$ cat src/rtl/mem_pkg.sv
// mem_pkg: shared definitions for the load/store sequencer.
//   op_t    : request opcode encoding seen on the op port
//   state_t : sequencer FSM state encoding (also visible on dbg_state)
//   is_load / is_subword / misaligned : opcode classification helpers
package mem_pkg;

  typedef enum logic [2:0] {
    OP_LW  = 3'b000,
    OP_LH  = 3'b001,
    OP_LHU = 3'b010,
    OP_LB  = 3'b011,
    OP_LBU = 3'b100,
    OP_SW  = 3'b101,
    OP_SH  = 3'b110,
    OP_SB  = 3'b111
  } op_t;

  typedef enum logic [2:0] {
    S_IDLE   = 3'd0,
    S_LOAD   = 3'd1,
    S_STORE  = 3'd2,
    S_RMW_RD = 3'd3,
    S_RMW_WR = 3'd4,
    S_DONE   = 3'd5
  } state_t;

  function automatic logic is_load(input op_t op);
    return (op == OP_LW) || (op == OP_LH) || (op == OP_LHU) ||
           (op == OP_LB) || (op == OP_LBU);
  endfunction

  function automatic logic is_subword(input op_t op);
    return (op == OP_SH) || (op == OP_SB);
  endfunction

  // Words need a 4-byte aligned address, halfwords a 2-byte aligned one;
  // bytes can never be misaligned.
  function automatic logic misaligned(input op_t op, input logic [1:0] lsb);
    logic m;
    m = 1'b0;
    case (op)
      OP_LW, OP_SW:         m = (lsb != 2'b00);
      OP_LH, OP_LHU, OP_SH: m = lsb[0];
      default:              m = 1'b0;
    endcase
    return m;
  endfunction

endpackage

$ cat src/rtl/store_merge.sv
// store_merge: combinational merge of a store operand into a memory word.
// Memory is big-endian and the word starts at the access address, so the
// addressed halfword/byte always sits in the top bits of the word.
//   buf_word   : word previously read from memory (merge buffer)
//   store_data : store operand (SH uses [15:0], SB uses [7:0])
//   op         : store opcode; SW passes store_data through whole
//   merged     : word to write back
module store_merge
  import mem_pkg::*;
(
  input  logic [31:0] buf_word,
  input  logic [31:0] store_data,
  input  op_t         op,
  output logic [31:0] merged
);

  always_comb begin
    merged = buf_word;
    case (op)
      OP_SW:   merged = store_data;
      OP_SH:   merged[31:16] = store_data[15:0];
      OP_SB:   merged[31:24] = store_data[7:0];
      default: merged = buf_word;
    endcase
  end

endmodule

$ cat src/rtl/mem_access_unit.sv
// mem_access_unit: one-at-a-time load/store sequencer in front of a
// word-only, byte-addressed, big-endian memory. Sub-word stores are done
// as read-modify-write; misaligned requests finish with err and never
// reach memory.
// Ports:
//   clk, rst (sync, active-low)
//   req/op/address/storeData : request, sampled only while ready=1
//   ready, done, err, loadData : status and extended load result
//   memRead/memWrite/memAddress/memWriteData/memReadData : memory side
//   dbg_state : current FSM state (state_t encoding)
// Handshake: a request is taken on a rising edge where req=1 and ready=1;
// it completes with a single-cycle done pulse (err qualified by done), and
// ready is low from the accepting edge until the cycle after done.
module mem_access_unit
  import mem_pkg::*;
#(
  parameter int ADDR_W = 32
) (
  input  logic              clk,
  input  logic              rst,
  input  logic              req,
  input  logic [2:0]        op,
  input  logic [ADDR_W-1:0] address,
  input  logic [31:0]       storeData,
  output logic              ready,
  output logic              done,
  output logic              err,
  output logic [31:0]       loadData,
  output logic              memRead,
  output logic              memWrite,
  output logic [31:0]       memAddress,
  output logic [31:0]       memWriteData,
  input  logic [31:0]       memReadData,
  output logic [2:0]        dbg_state
);

  state_t            state_q, state_d;
  op_t               op_q;
  op_t               op_in;
  logic [ADDR_W-1:0] addr_q;
  logic [31:0]       sdata_q;
  logic [31:0]       buf_q;
  logic [31:0]       load_q;
  logic              err_q;
  logic              mis_in;
  logic [31:0]       load_ext;
  logic [31:0]       merged;

  assign op_in  = op_t'(op);
  assign mis_in = misaligned(op_in, address[1:0]);

  // Next-state logic
  always_comb begin
    state_d = state_q;
    case (state_q)
      S_IDLE: begin
        if (req) begin
          if (mis_in)                 state_d = S_DONE;
          else if (is_load(op_in))    state_d = S_LOAD;
          else if (is_subword(op_in)) state_d = S_RMW_RD;
          else                        state_d = S_STORE;
        end
      end
      S_LOAD, S_STORE, S_RMW_WR: state_d = S_DONE;
      S_RMW_RD:                  state_d = S_RMW_WR;
      S_DONE:                    state_d = S_IDLE;
      default:                   state_d = S_IDLE;
    endcase
  end

  // Load extension: the addressed halfword/byte is in the top of the word.
  always_comb begin
    load_ext = memReadData;
    case (op_q)
      OP_LH:   load_ext = {{16{memReadData[31]}}, memReadData[31:16]};
      OP_LHU:  load_ext = {16'h0, memReadData[31:16]};
      OP_LB:   load_ext = {{24{memReadData[31]}}, memReadData[31:24]};
      OP_LBU:  load_ext = {24'h0, memReadData[31:24]};
      default: load_ext = memReadData;
    endcase
  end

  store_merge u_merge (
    .buf_word   (buf_q),
    .store_data (sdata_q),
    .op         (op_q),
    .merged     (merged)
  );

  always_ff @(posedge clk) begin
    if (!rst) begin
      state_q <= S_IDLE;
      op_q    <= OP_LW;
      addr_q  <= '0;
      sdata_q <= '0;
      buf_q   <= '0;
      load_q  <= '0;
      err_q   <= 1'b0;
    end else begin
      state_q <= state_d;
      case (state_q)
        S_IDLE: begin
          if (req) begin
            op_q    <= op_in;
            addr_q  <= address;
            sdata_q <= storeData;
            err_q   <= mis_in;
          end
        end
        S_LOAD:   load_q <= load_ext;
        S_RMW_RD: buf_q  <= memReadData;
        S_DONE:   err_q  <= 1'b0;
        default:  ;
      endcase
    end
  end

  // Moore outputs; memWrite is additionally gated by rst so a reset
  // arriving during a write cycle kills that write immediately.
  always_comb begin
    ready        = (state_q == S_IDLE);
    done         = (state_q == S_DONE);
    err          = (state_q == S_DONE) && err_q;
    loadData     = load_q;
    memRead      = (state_q == S_LOAD) || (state_q == S_RMW_RD);
    memWrite     = ((state_q == S_STORE) || (state_q == S_RMW_WR)) && rst;
    memAddress   = (state_q == S_IDLE) ? 32'h0 : 32'(addr_q);
    memWriteData = ((state_q == S_STORE) || (state_q == S_RMW_WR)) ? merged : 32'h0;
    dbg_state    = state_q;
  end

endmodule
$ cat config.mk
export PLATFORM = ihp-sg13g2
export DESIGN_NAME = mem_access_unit
export DESIGN_NICKNAME = d
export VERILOG_FILES = /design/src/rtl/mem_pkg.sv /design/src/rtl/store_merge.sv /design/src/rtl/mem_access_unit.sv
export SDC_FILE = /design/constraint.sdc
export NUM_CORES = 1
export LEC_CHECK = 0
export ABC_CLOCK_PERIOD_IN_PS = 1400
export BUFFER_PORTS_ARGS = -buffer_cell sg13g2_buf_1
export CORE_UTILIZATION = 29
export DETAILED_ROUTE_END_ITERATION = 10
export PLACE_DENSITY = 0.6
export RECOVER_POWER = 100
export SKIP_LAST_GASP = 1
export SLEW_MARGIN = 10
export SYNTH_ARGS = -nofsm -noshare
export SYNTH_HDL_FRONTEND = slang
export SYNTH_SLANG_ARGS = --single-unit
$ cat constraint.sdc
create_clock -name clk -period 1.4 [get_ports clk]
set_input_delay 0 -clock clk [delete_from_list [all_inputs] [get_ports clk]]
set_output_delay 0 -clock clk [all_outputs]
set_load 0.03 [all_outputs]
==> Word-level counts from Yosys, hierarchy flattened <==
Cells that the tools add are included.
{ "totals": {"reg_bits": 135, "input_bits": 102, "output_inout_bits": 104, "word_cells": 59} }
{ "classes": {"n_eq_ne": 20, "n_mux": 14, "n_reduce_logical": 18} }
{ "op_table": {"columns": ["operator", "n"], "rows": [
  ["one-hot mux 32 bit (4 select lines)", 1],
  ["2-to-1 mux 32 bit", 2],
  ["== test 3 bit, second input constant", 10],
  ["one-hot mux 8 bit (3 select lines)", 1],
  ["== test 3 x 2 -> 1 bit, second input constant", 6],
  ["2-to-1 mux 16 bit", 1],
  ["one-hot mux 8 bit (2 select lines)", 1],
  ["== test 3 x 1 -> 1 bit, second input constant", 3],
  ["one-hot mux 3 bit (3 select lines)", 1],
  ["logical OR 1 bit", 7],
  ["zero test 3 bit", 2],
  ["2-to-1 mux 3 bit", 2],
  ["OR reduction 3 bit", 2],
  ["one-hot mux 1 bit (2 select lines)", 2],
  ["AND reduction 2 bit", 2],
  ["nonzero test 2 bit", 2],
  ["logical AND 1 bit", 2],
  ["2-to-1 mux 1 bit", 2],
  ["2-to-1 mux 2 bit", 1],
  ["inequality test 2 bit, second input constant", 1],
  ["OR reduction 2 bit", 1]
]} }

==> Logic depth before layout (Yosys ltp) <==
Gate-level depths: netlist of run 1.
{ "depth": {"depth_word": 9, "ltp_mapped": 9, "depth_no_buf": 4} }

==> Modules after synthesis <==
A second synthesis of run 1 with hierarchy kept.
{ "hier_totals": {"cells_unflattened": 869, "area_unflattened_um2": 13791.6} }
{ "by_module_without_submodules": {"columns": ["module", "n_inst", "cells_per_inst", "area_each_um2", "seq_area_each_um2"], "rows": [
  ["mem_access_unit", 1, 762, 12397.2, 6613.5],
  ["store_merge", 1, 107, 1394.4, 0.0]
]} }

==> Worst setup path after synthesis of run 1 <==
Ideal clock, no wire load.
{ "synth_timing": {"path_kind": "reg-to-reg", "start": "register state_q[0], in the netlist dbg_state[0]", "end": "register buf_q[24]", "setup_time_ps": 117, "arrival_time_ps": 1143, "required_ps": 1283, "path_slack_ps": 140, "stages_incl_launch_ff": 7, "path_buffers": 2, "period_less_slack_ps": 1260, "cell_sequence": "dfrbpq_1 buf_4 nor2b_2 nand2_1 buf_4 mux2_1 and2_1"} }
{ "synth_via": {"elab_chain_cells": 1} }
{ "synth_lines": {"columns": ["element", "line_no", "source"], "rows": [
  ["from (decl)", "mem_access_unit.sv:37", "state_t state_q, state_d;"],
  ["from (signal assigned)", "mem_access_unit.sv:100", "state_q <= state_d;"],
  ["== test 3 x 2 -> 1 bit", "mem_access_unit.sv:101", "case (state_q)"],
  ["to (signal assigned)", "mem_access_unit.sv:111", "S_RMW_RD: buf_q <= memReadData;"],
  ["to (decl)", "mem_access_unit.sv:42", "logic [31:0] buf_q;"]
]} }
No other way between the ends.
A chain may end at the register's enable or synchronous reset.

==> Worst setup path after layout of run 1 <==
{ "layout_timing": {"start": "register op_q[1]", "end": "output port memWriteData[15]"} }
{ "layout_via": {"elab_chain_cells": 3} }
{ "layout_lines": {"columns": ["element", "line_no", "source"], "rows": [
  ["from (decl)", "mem_access_unit.sv:38", "op_t op_q;"],
  ["from (signal assigned)", "mem_access_unit.sv:104", "op_q <= op_in;"],
  ["== test 3 bit", "store_merge.sv:19", "case (op)"],
  ["2-to-1 mux 16 bit", "store_merge.sv:19", null],
  ["2-to-1 mux 32 bit", "mem_access_unit.sv:128", "memWriteData = ((state_q == S_STORE) || (state_q == S_RMW_WR)) ? merged : 32'h0;"],
  ["to (decl)", "mem_access_unit.sv:32", "output logic [31:0] memWriteData,"]
]} }
No other way between the ends.

==> results of run 1 <==
cell families after synthesis:
kind of cell | Yosys count | synth area share
compound gates | 151 | 0.1101
simple gates | 262 | 0.1736
flops | 135 | 0.4997
other cells | 1 | 0.0005484
xor+xnor | 3 | 0.003290
buf+inv | 69 | 0.04963
mux | 119 | 0.1631
layer usage:
metal,track usage,vias up,wire (µm)
Metal2,0.1915,3128,19240
Metal1,-,3613,-
Metal5,0,-,0
Metal4,0.0003522,0,986
Metal3,0.1286,156,16750
state kept, by name, summed over array words and instances, names as in the netlist:
register,cells
addr_q,32
op_q,3
dbg_state,3
sdata_q,32
err_q,1
buf_q,32
loadData,32
cells in the mapped netlist, types with 12 or more instances:
library cell | instances | area share
nor2b_1 | 43 | 0.029
mux2_1 | 119 | 0.16
a22oi_1 | 28 | 0.023
o21ai_1 | 62 | 0.042
buf_1 | 35 | 0.019
nand3_1 | 12 | 0.0082
nand2b_1 | 12 | 0.0082
buf_2 | 15 | 0.010
dfrbpq_1 | 135 | 0.50
a21oi_1 | 54 | 0.037
nand2_1 | 55 | 0.030
and2_1 | 113 | 0.077
repair_timing:
item / in CTS / in global routing
gates resized for setup: 60 / 41
pin swaps: 4 / 12
hold buffers: 103 / 0
setup endpoints to repair: 41 / 41
cloned: 0 / 0
setup buffers: 6 / 4
hold endpoints to repair: 124 / 0
worst min-delay path, cell delays in order:
cell and delay [ns]:
buf_1 0.15, buf_1 0.14, and2_1 0.08
final timing paths:
kind	from	to	depth (start not counted)
worst max register to register	op_q[0]	loadData[20]	6
worst max-delay path	op_q[1]	memWriteData[15]	7
worst min-delay path	rst	sdata_q[28]	3
worst min register to register	err_q	err_q	2
power by group through the flow:
stage	clock network, mW	registers (mW)	logic, mW
floorplan	0	5.81	0.913
global placement	0	5.74	1.45
detailed placement	0	5.75	1.46
CTS	4.92	5.70	1.67
global route	5.12	5.72	1.85
finish	4.83	5.70	1.70
area by class of cell:
cell class | instances | area share
clock inverters | 7 | 0.001944
inverters | 6 | 0.001759
multi-input cells | 535 | 0.3088
clock buffers | 49 | 0.07673
tie cells | 135 | 0.04998
flip-flops and latches | 135 | 0.3377
repair buffers | 419 | 0.2232
==> summary.md, run 1 <==
| Metric | Value |
|---|---|
| Status | `finished, violations left` |
| Violated checks | `fanout limit` |
| Share of layout cells above drive strength 1 | `0.1104` |
| DR vias | `~6900` |
| Initial antenna violation count | `0` |
| Die area | `61820 µm²` |
| Final worst slack | `0.05446 ns` |
| Critical path's most frequent cell | `buf_8` |
| Clk root buf | `buf_8` |
| Ys flop type | `dfrbpq_1` |
| Combinational share of power | `0.139` |
| CTS tree | `done` |
| Startpoint Class | `flip-flop` |
| Final period util | `0.9611` |
| FF+latch count, synth | `around 140` |
| Max Freq | `approximately 740 MHz` |
| Core ar. | `approximately 45000 µm²` |
| Gr usage total | `0.07860` |
| VDD IR max | `~10000 µV` |
| Max incr delay on CP | `between 0.15 and 0.2 ns` |
| Clock latency on the worst-skew pair | `roughly 0.37 ns` |
| Setup CP Type | `flip-flop to primary output` |
| Clk buf depth | `3` |
| FF+latch area | `6619 µm²` |
| CP delay by family, top | `simple AND/OR/NAND/NOR gates` |
| Core Util, Final | `0.4345` |
| Aggregate global routing overflow | `0` |
| TritonCTS Buffers | `49` |
| 1st-pass router iterations | `4` |
| RSZ-0062 raised after global routing | `yes` |
| Chip width | `between 200 and 250 µm` |
| Fill cells | `~2700` |
| H-tree depth | `5` |
| CP bufs+invs | `3` |
| Mapped Cells | `740` |
| WL final | `~37000 µm` |
| Top fanout value on the critical path | `8` |
| Hold WC Path Type | `input pin to flip-flop` |
| Synthesis Warnings | `1` |
| CTS Sinks | `135` |
| Avg Synthesized Cell Area | `~18 µm²` |
| Tot Pwr | `roughly 12 mW` |
| Max-cap violations | `0` |
| Worst EP required | `between 1 and 1.5 ns` |
| Pins Over Slew Limit | `0` |
| CTS clock-pin slew for the worst setup and hold paths | `0.03 ns` |
| Setup TNS | `0 ns` |
| Rows | `56` |
| Seq/Total Area, Yosys | `0.4997` |
| NumNets Final | `about 1400` |
| ANT nets after route | `0` |
| Library cells used by synthesis | `30` |
| DRC viols | `0` |
| Mapped Area | `between 10000 and 15000 µm²` |
| Vias in the first global route | `approximately 7300` |
| Tap Cells | `0` |
| Crit-path cells | `buf_8 > nand2b_2 > nor2_2 > buf_2 > nand2_2 > a21oi_2 > buf_8` |
| DP Cell Count | `1117` |
| Final Cell Area | `19600 µm²` |
| Leak | `between 1500 and 2000 nW` |
| Crit path DAT | `roughly 1.4 ns` |
| Clock Skews | `~0.0095 ns` |
| Final setup vio count | `0` |
| Slew @ Worst Pin | `0.3140 ns` |
| Area of the multi-input gates | `6053 µm²` |
| Worst Setup End Kind | `primary output` |
| Slowest stage cell, crit path | `dfrbpq_2` |
| Detailed placement HPWL | `28440 µm` |
| PwrDens | `roughly 620 nW/µm²` |
| First-pass GRT wire length | `between 50000 and 60000 µm` |
| Routed vias/inst | `about 5.4` |
| Flop pwr share | `0.466` |
| Violation count after the first detailed-route iteration | `~350` |
| Most frequent cells in the layout | `buf_1, tiehi, dfrbpq_1` |
| P_sw | `2.456 mW` |
| Slew headroom | `0.8748` |
| Die height | `about 250 µm` |
| # port buffers | `just over 200` |
| Min Clock Period, post-route | `1.346 ns` |
| Commonest non-fill, non-tap cell in the layout | `buf_1` |
| Internal Pwr Total | `9.780 mW` |
| Hold Fails Final Rpt | `0` |
| Gp weighted congestion | `slightly below 0.6` |
| Hold WS | `just under 0.04 ns` |
| Average wire per standard cell | `28.75 µm` |
| # IOs | `just over 200` |
| Sw Ratio | `0.2007` |
| Dpl ws | `roughly 0.18 ns` |
| Antenna diode instance count | `0` |
| Clock power frac | `0.395` |
| Largest net degree at the start of global routing | `17` |
| Reg2reg setup slack | `0.10 ns` |
| Max-fanout violation count | `1` |
| Area grow syn2layout | `48.10%` |
| Initial core utilization | `0.2934` |
| Dpl cell area | `between 15000 and 20000 µm²` |
| Non-Filler Instances | `around 1300` |
Power figures use the tool's default switching activity.
==> run 2, diff against run 1 <==
--- a/config.mk
+++ b/config.mk
@@ -7,9 +7,9 @@
 export LEC_CHECK = 0
 export ABC_CLOCK_PERIOD_IN_PS = 1400
 export BUFFER_PORTS_ARGS = -buffer_cell sg13g2_buf_1
-export CORE_UTILIZATION = 29
+export CORE_UTILIZATION = 50
 export DETAILED_ROUTE_END_ITERATION = 10
-export PLACE_DENSITY = 0.6
+export PLACE_DENSITY = 0.88
 export RECOVER_POWER = 100
 export SKIP_LAST_GASP = 1
 export SLEW_MARGIN = 10
==> summary.md, run 2 (synthesis gave the netlist of run 1 again) <==
| Metric | Value |
|---|---|
| Violated checks | `fanout limit` |
| Share of layout cells above drive strength 1 | `0.1115 (+0.001125)` |
| Tap Cells | `0 (unchanged)` |
| Status | `finished, violations left` |
| Slew headroom | `0.8724 (-0.002354)` |
| Most frequent cells in the layout | `buf_1, tiehi, dfrbpq_1` |
| DR WL Metal4 | `4180 µm (+320%)` |
| Final worst slack | `0.02605 ns (-0.02841 ns)` |
| DP Cell Count | `1104 (-1.2%)` |
| DR vias | `7712 (+12%)` |
| Hold WS | `0.2270 ns (+0.1876 ns)` |
| Leak | `583.2 nW (-66%)` |
| CP bufs+invs | `3 (unchanged)` |
| Clk root buf | `buf_8` |
| Dpl ws | `0.08671 ns (-0.09747 ns)` |
| # IOs | `206 (unchanged)` |
| Area grow syn2layout | `47.13%` |
| Die height | `197.7 µm (-20%)` |
| Clock power frac | `0.395 (about the same)` |
| Dpl cell area | `15770 µm² (-0.90%)` |
| Hold WC Path Type | `input pin to flip-flop` |
| Gr usage total | `0.1332 (+0.05460)` |
| H-tree depth | `5 (unchanged)` |
| P_sw | `2.511 mW (+2.2%)` |
| Slew @ Worst Pin | `0.3199 ns (+0.005903 ns)` |
| ANT nets after route | `0 (unchanged)` |
| Detailed placement HPWL | `25250 µm (-11%)` |
| Crit path DAT | `1.37 ns (+0.02 ns)` |
| Setup CP Type | `flip-flop to primary output` |
| Routed vias/inst | `6.016 (+12%)` |
| Critical path's most frequent cell | `buf_8` |
| Flop pwr share | `0.465 (about the same)` |
| Final setup vio count | `0 (unchanged)` |
| Core Util, Final | `0.7561 (+0.3215)` |
| Core ar. | `25760 µm² (-43%)` |
| Rows | `42 (-25%)` |
| # port buffers | `205 (unchanged)` |
| Slowest stage cell, crit path | `dfrbpq_2` |
| DR WL Metal3 | `15750 µm (-5.9%)` |
| Area of the multi-input gates | `6029 µm² (-0.39%)` |
| Max Used Layer | `Metal5` |
| Average wire per standard cell | `31.17 µm (+8.4%)` |
| Top fanout value on the critical path | `7 (-1)` |
| CTS Sinks | `135 (unchanged)` |
| Die area | `39090 µm² (-37%)` |
| Final Cell Area | `19470 µm² (-0.66%)` |
| NumNets Final | `1379 (-0.29%)` |
| Vias in the first global route | `7606 (+4.8%)` |
| 1st-pass router iterations | `5 (+1)` |
| Commonest non-fill, non-tap cell in the layout | `buf_1` |
| First-pass GRT wire length | `58310 µm (+7.1%)` |
| Crit-path cells | `buf_8 > nand2b_2 > nor2_2 > buf_8 > nand2_1 > a21oi_2 > buf_2` |
| FF+latch area | `6623 µm² (about the same)` |
| PwrDens | `630.9 nW/µm² (+1.1%)` |
| Final period util | `0.9814 (+0.02029)` |
| DRC viols | `0 (unchanged)` |
| Tot Pwr | `12.29 mW (+0.40%)` |
| Initial antenna violation count | `0 (unchanged)` |
| Violation count after the first detailed-route iteration | `599 (+73%)` |
| Hold Fails Final Rpt | `0 (unchanged)` |
| Min Clock Period, post-route | `1.374 ns (+0.02841 ns)` |
| Chip width | `197.7 µm (-20%)` |
| Internal Pwr Total | `9.775 mW (about the same)` |
| Max-fanout violation count | `1 (unchanged)` |
| Clk buf depth | `3 (unchanged)` |
| Antenna diode instance count | `0 (unchanged)` |
| VDD IR max | `12710 µV (+22%)` |
| Sw Ratio | `0.2043 (+0.003667)` |
| Clock latency on the worst-skew pair | `0.37 ns (about the same)` |
| Combinational share of power | `0.140 (about the same)` |
| Non-Filler Instances | `1282 (-0.31%)` |
| Pins Over Slew Limit | `0 (unchanged)` |
| WL final | `39960 µm (+8.1%)` |
| Max-cap violations | `0 (unchanged)` |
| Largest net degree at the start of global routing | `17 (unchanged)` |
| Gp weighted congestion | `0.5769 (-0.17%)` |
| Setup TNS | `0 ns (unchanged)` |
| Worst EP required | `1.40 ns (about the same)` |
| Initial core utilization | `0.5139 (+0.2205)` |
| TritonCTS Buffers | `49 (unchanged)` |
| Worst Setup End Kind | `primary output` |
| Clock Skews | `0.008711 ns (-0.0008070 ns)` |
| Max Freq | `727.8 MHz (-2.1%)` |
| CTS clock-pin slew for the worst setup and hold paths | `0.02 ns (about the same)` |
| Max incr delay on CP | `0.20 ns (about the same)` |
| CTS tree | `done` |
| Aggregate global routing overflow | `0 (unchanged)` |
| Metal2 WL | `19920 µm (+3.5%)` |
| RSZ-0062 raised after global routing | `yes` |
| Fill cells | `958 (-65%)` |
| Startpoint Class | `flip-flop` |
| CP delay by family, top | `simple AND/OR/NAND/NOR gates` |
[run 2: repair_timing]
action / in CTS / in global routing
pin swaps: 2 / 7
setup endpoints to repair: 43 / 73
endpoints found under the hold margin: 124 / 0
gates cloned: 0 / 0
setup buffers: 7 / 13
hold buffers: 104 / 0
gates resized for setup: 51 / 40
[run 2: cell type report]
class	count	share of cell area
multi-input cells	535	0.3096
clock inverters	7	0.001957
inverters	6	0.001770
repair buffers	415	0.2190
clock buffers	49	0.07724
tie cells	135	0.05031
flip-flops and latches	135	0.3401
[run 2: power by group through the flow]
stage	combinational, mW	sequential [mW]	clock, mW
floorplan	0.913	5.81	0
global placement	1.36	5.74	0
detailed placement	1.39	5.75	0
CTS	1.62	5.71	4.83
global route	1.85	5.73	5.07
finish	1.72	5.72	4.85
[run 2: worst paths after layout]
| kind | from | endpoint | slack (ns) | cells after the start |
|---|---|---|---|---|
| setup / recovery | op_q[1] | memWriteData[5] | 0.03 | 7 |
| hold / removal | op[2] | dbg_state[1] | 0.23 | 3 |
| setup reg to reg | dbg_state[0] | addr_q[5] | 0.08 | 7 |
| hold reg to reg | loadData[30] | loadData[30] | 0.33 | 2 |
[run 2: routing by layer]
layer | global-route usage | up-vias
Metal5 | 0 | -
Metal4 | 0.02019 | 13
Metal3 | 0.1857 | 510
Metal2 | 0.3470 | 3585
Metal1 | - | 3604
[run 2: worst min-delay path, stage by stage]
cell and delay [ns]:
dlygate4sd3_1 0.44, nand2_1 0.06, nor4_1 0.05
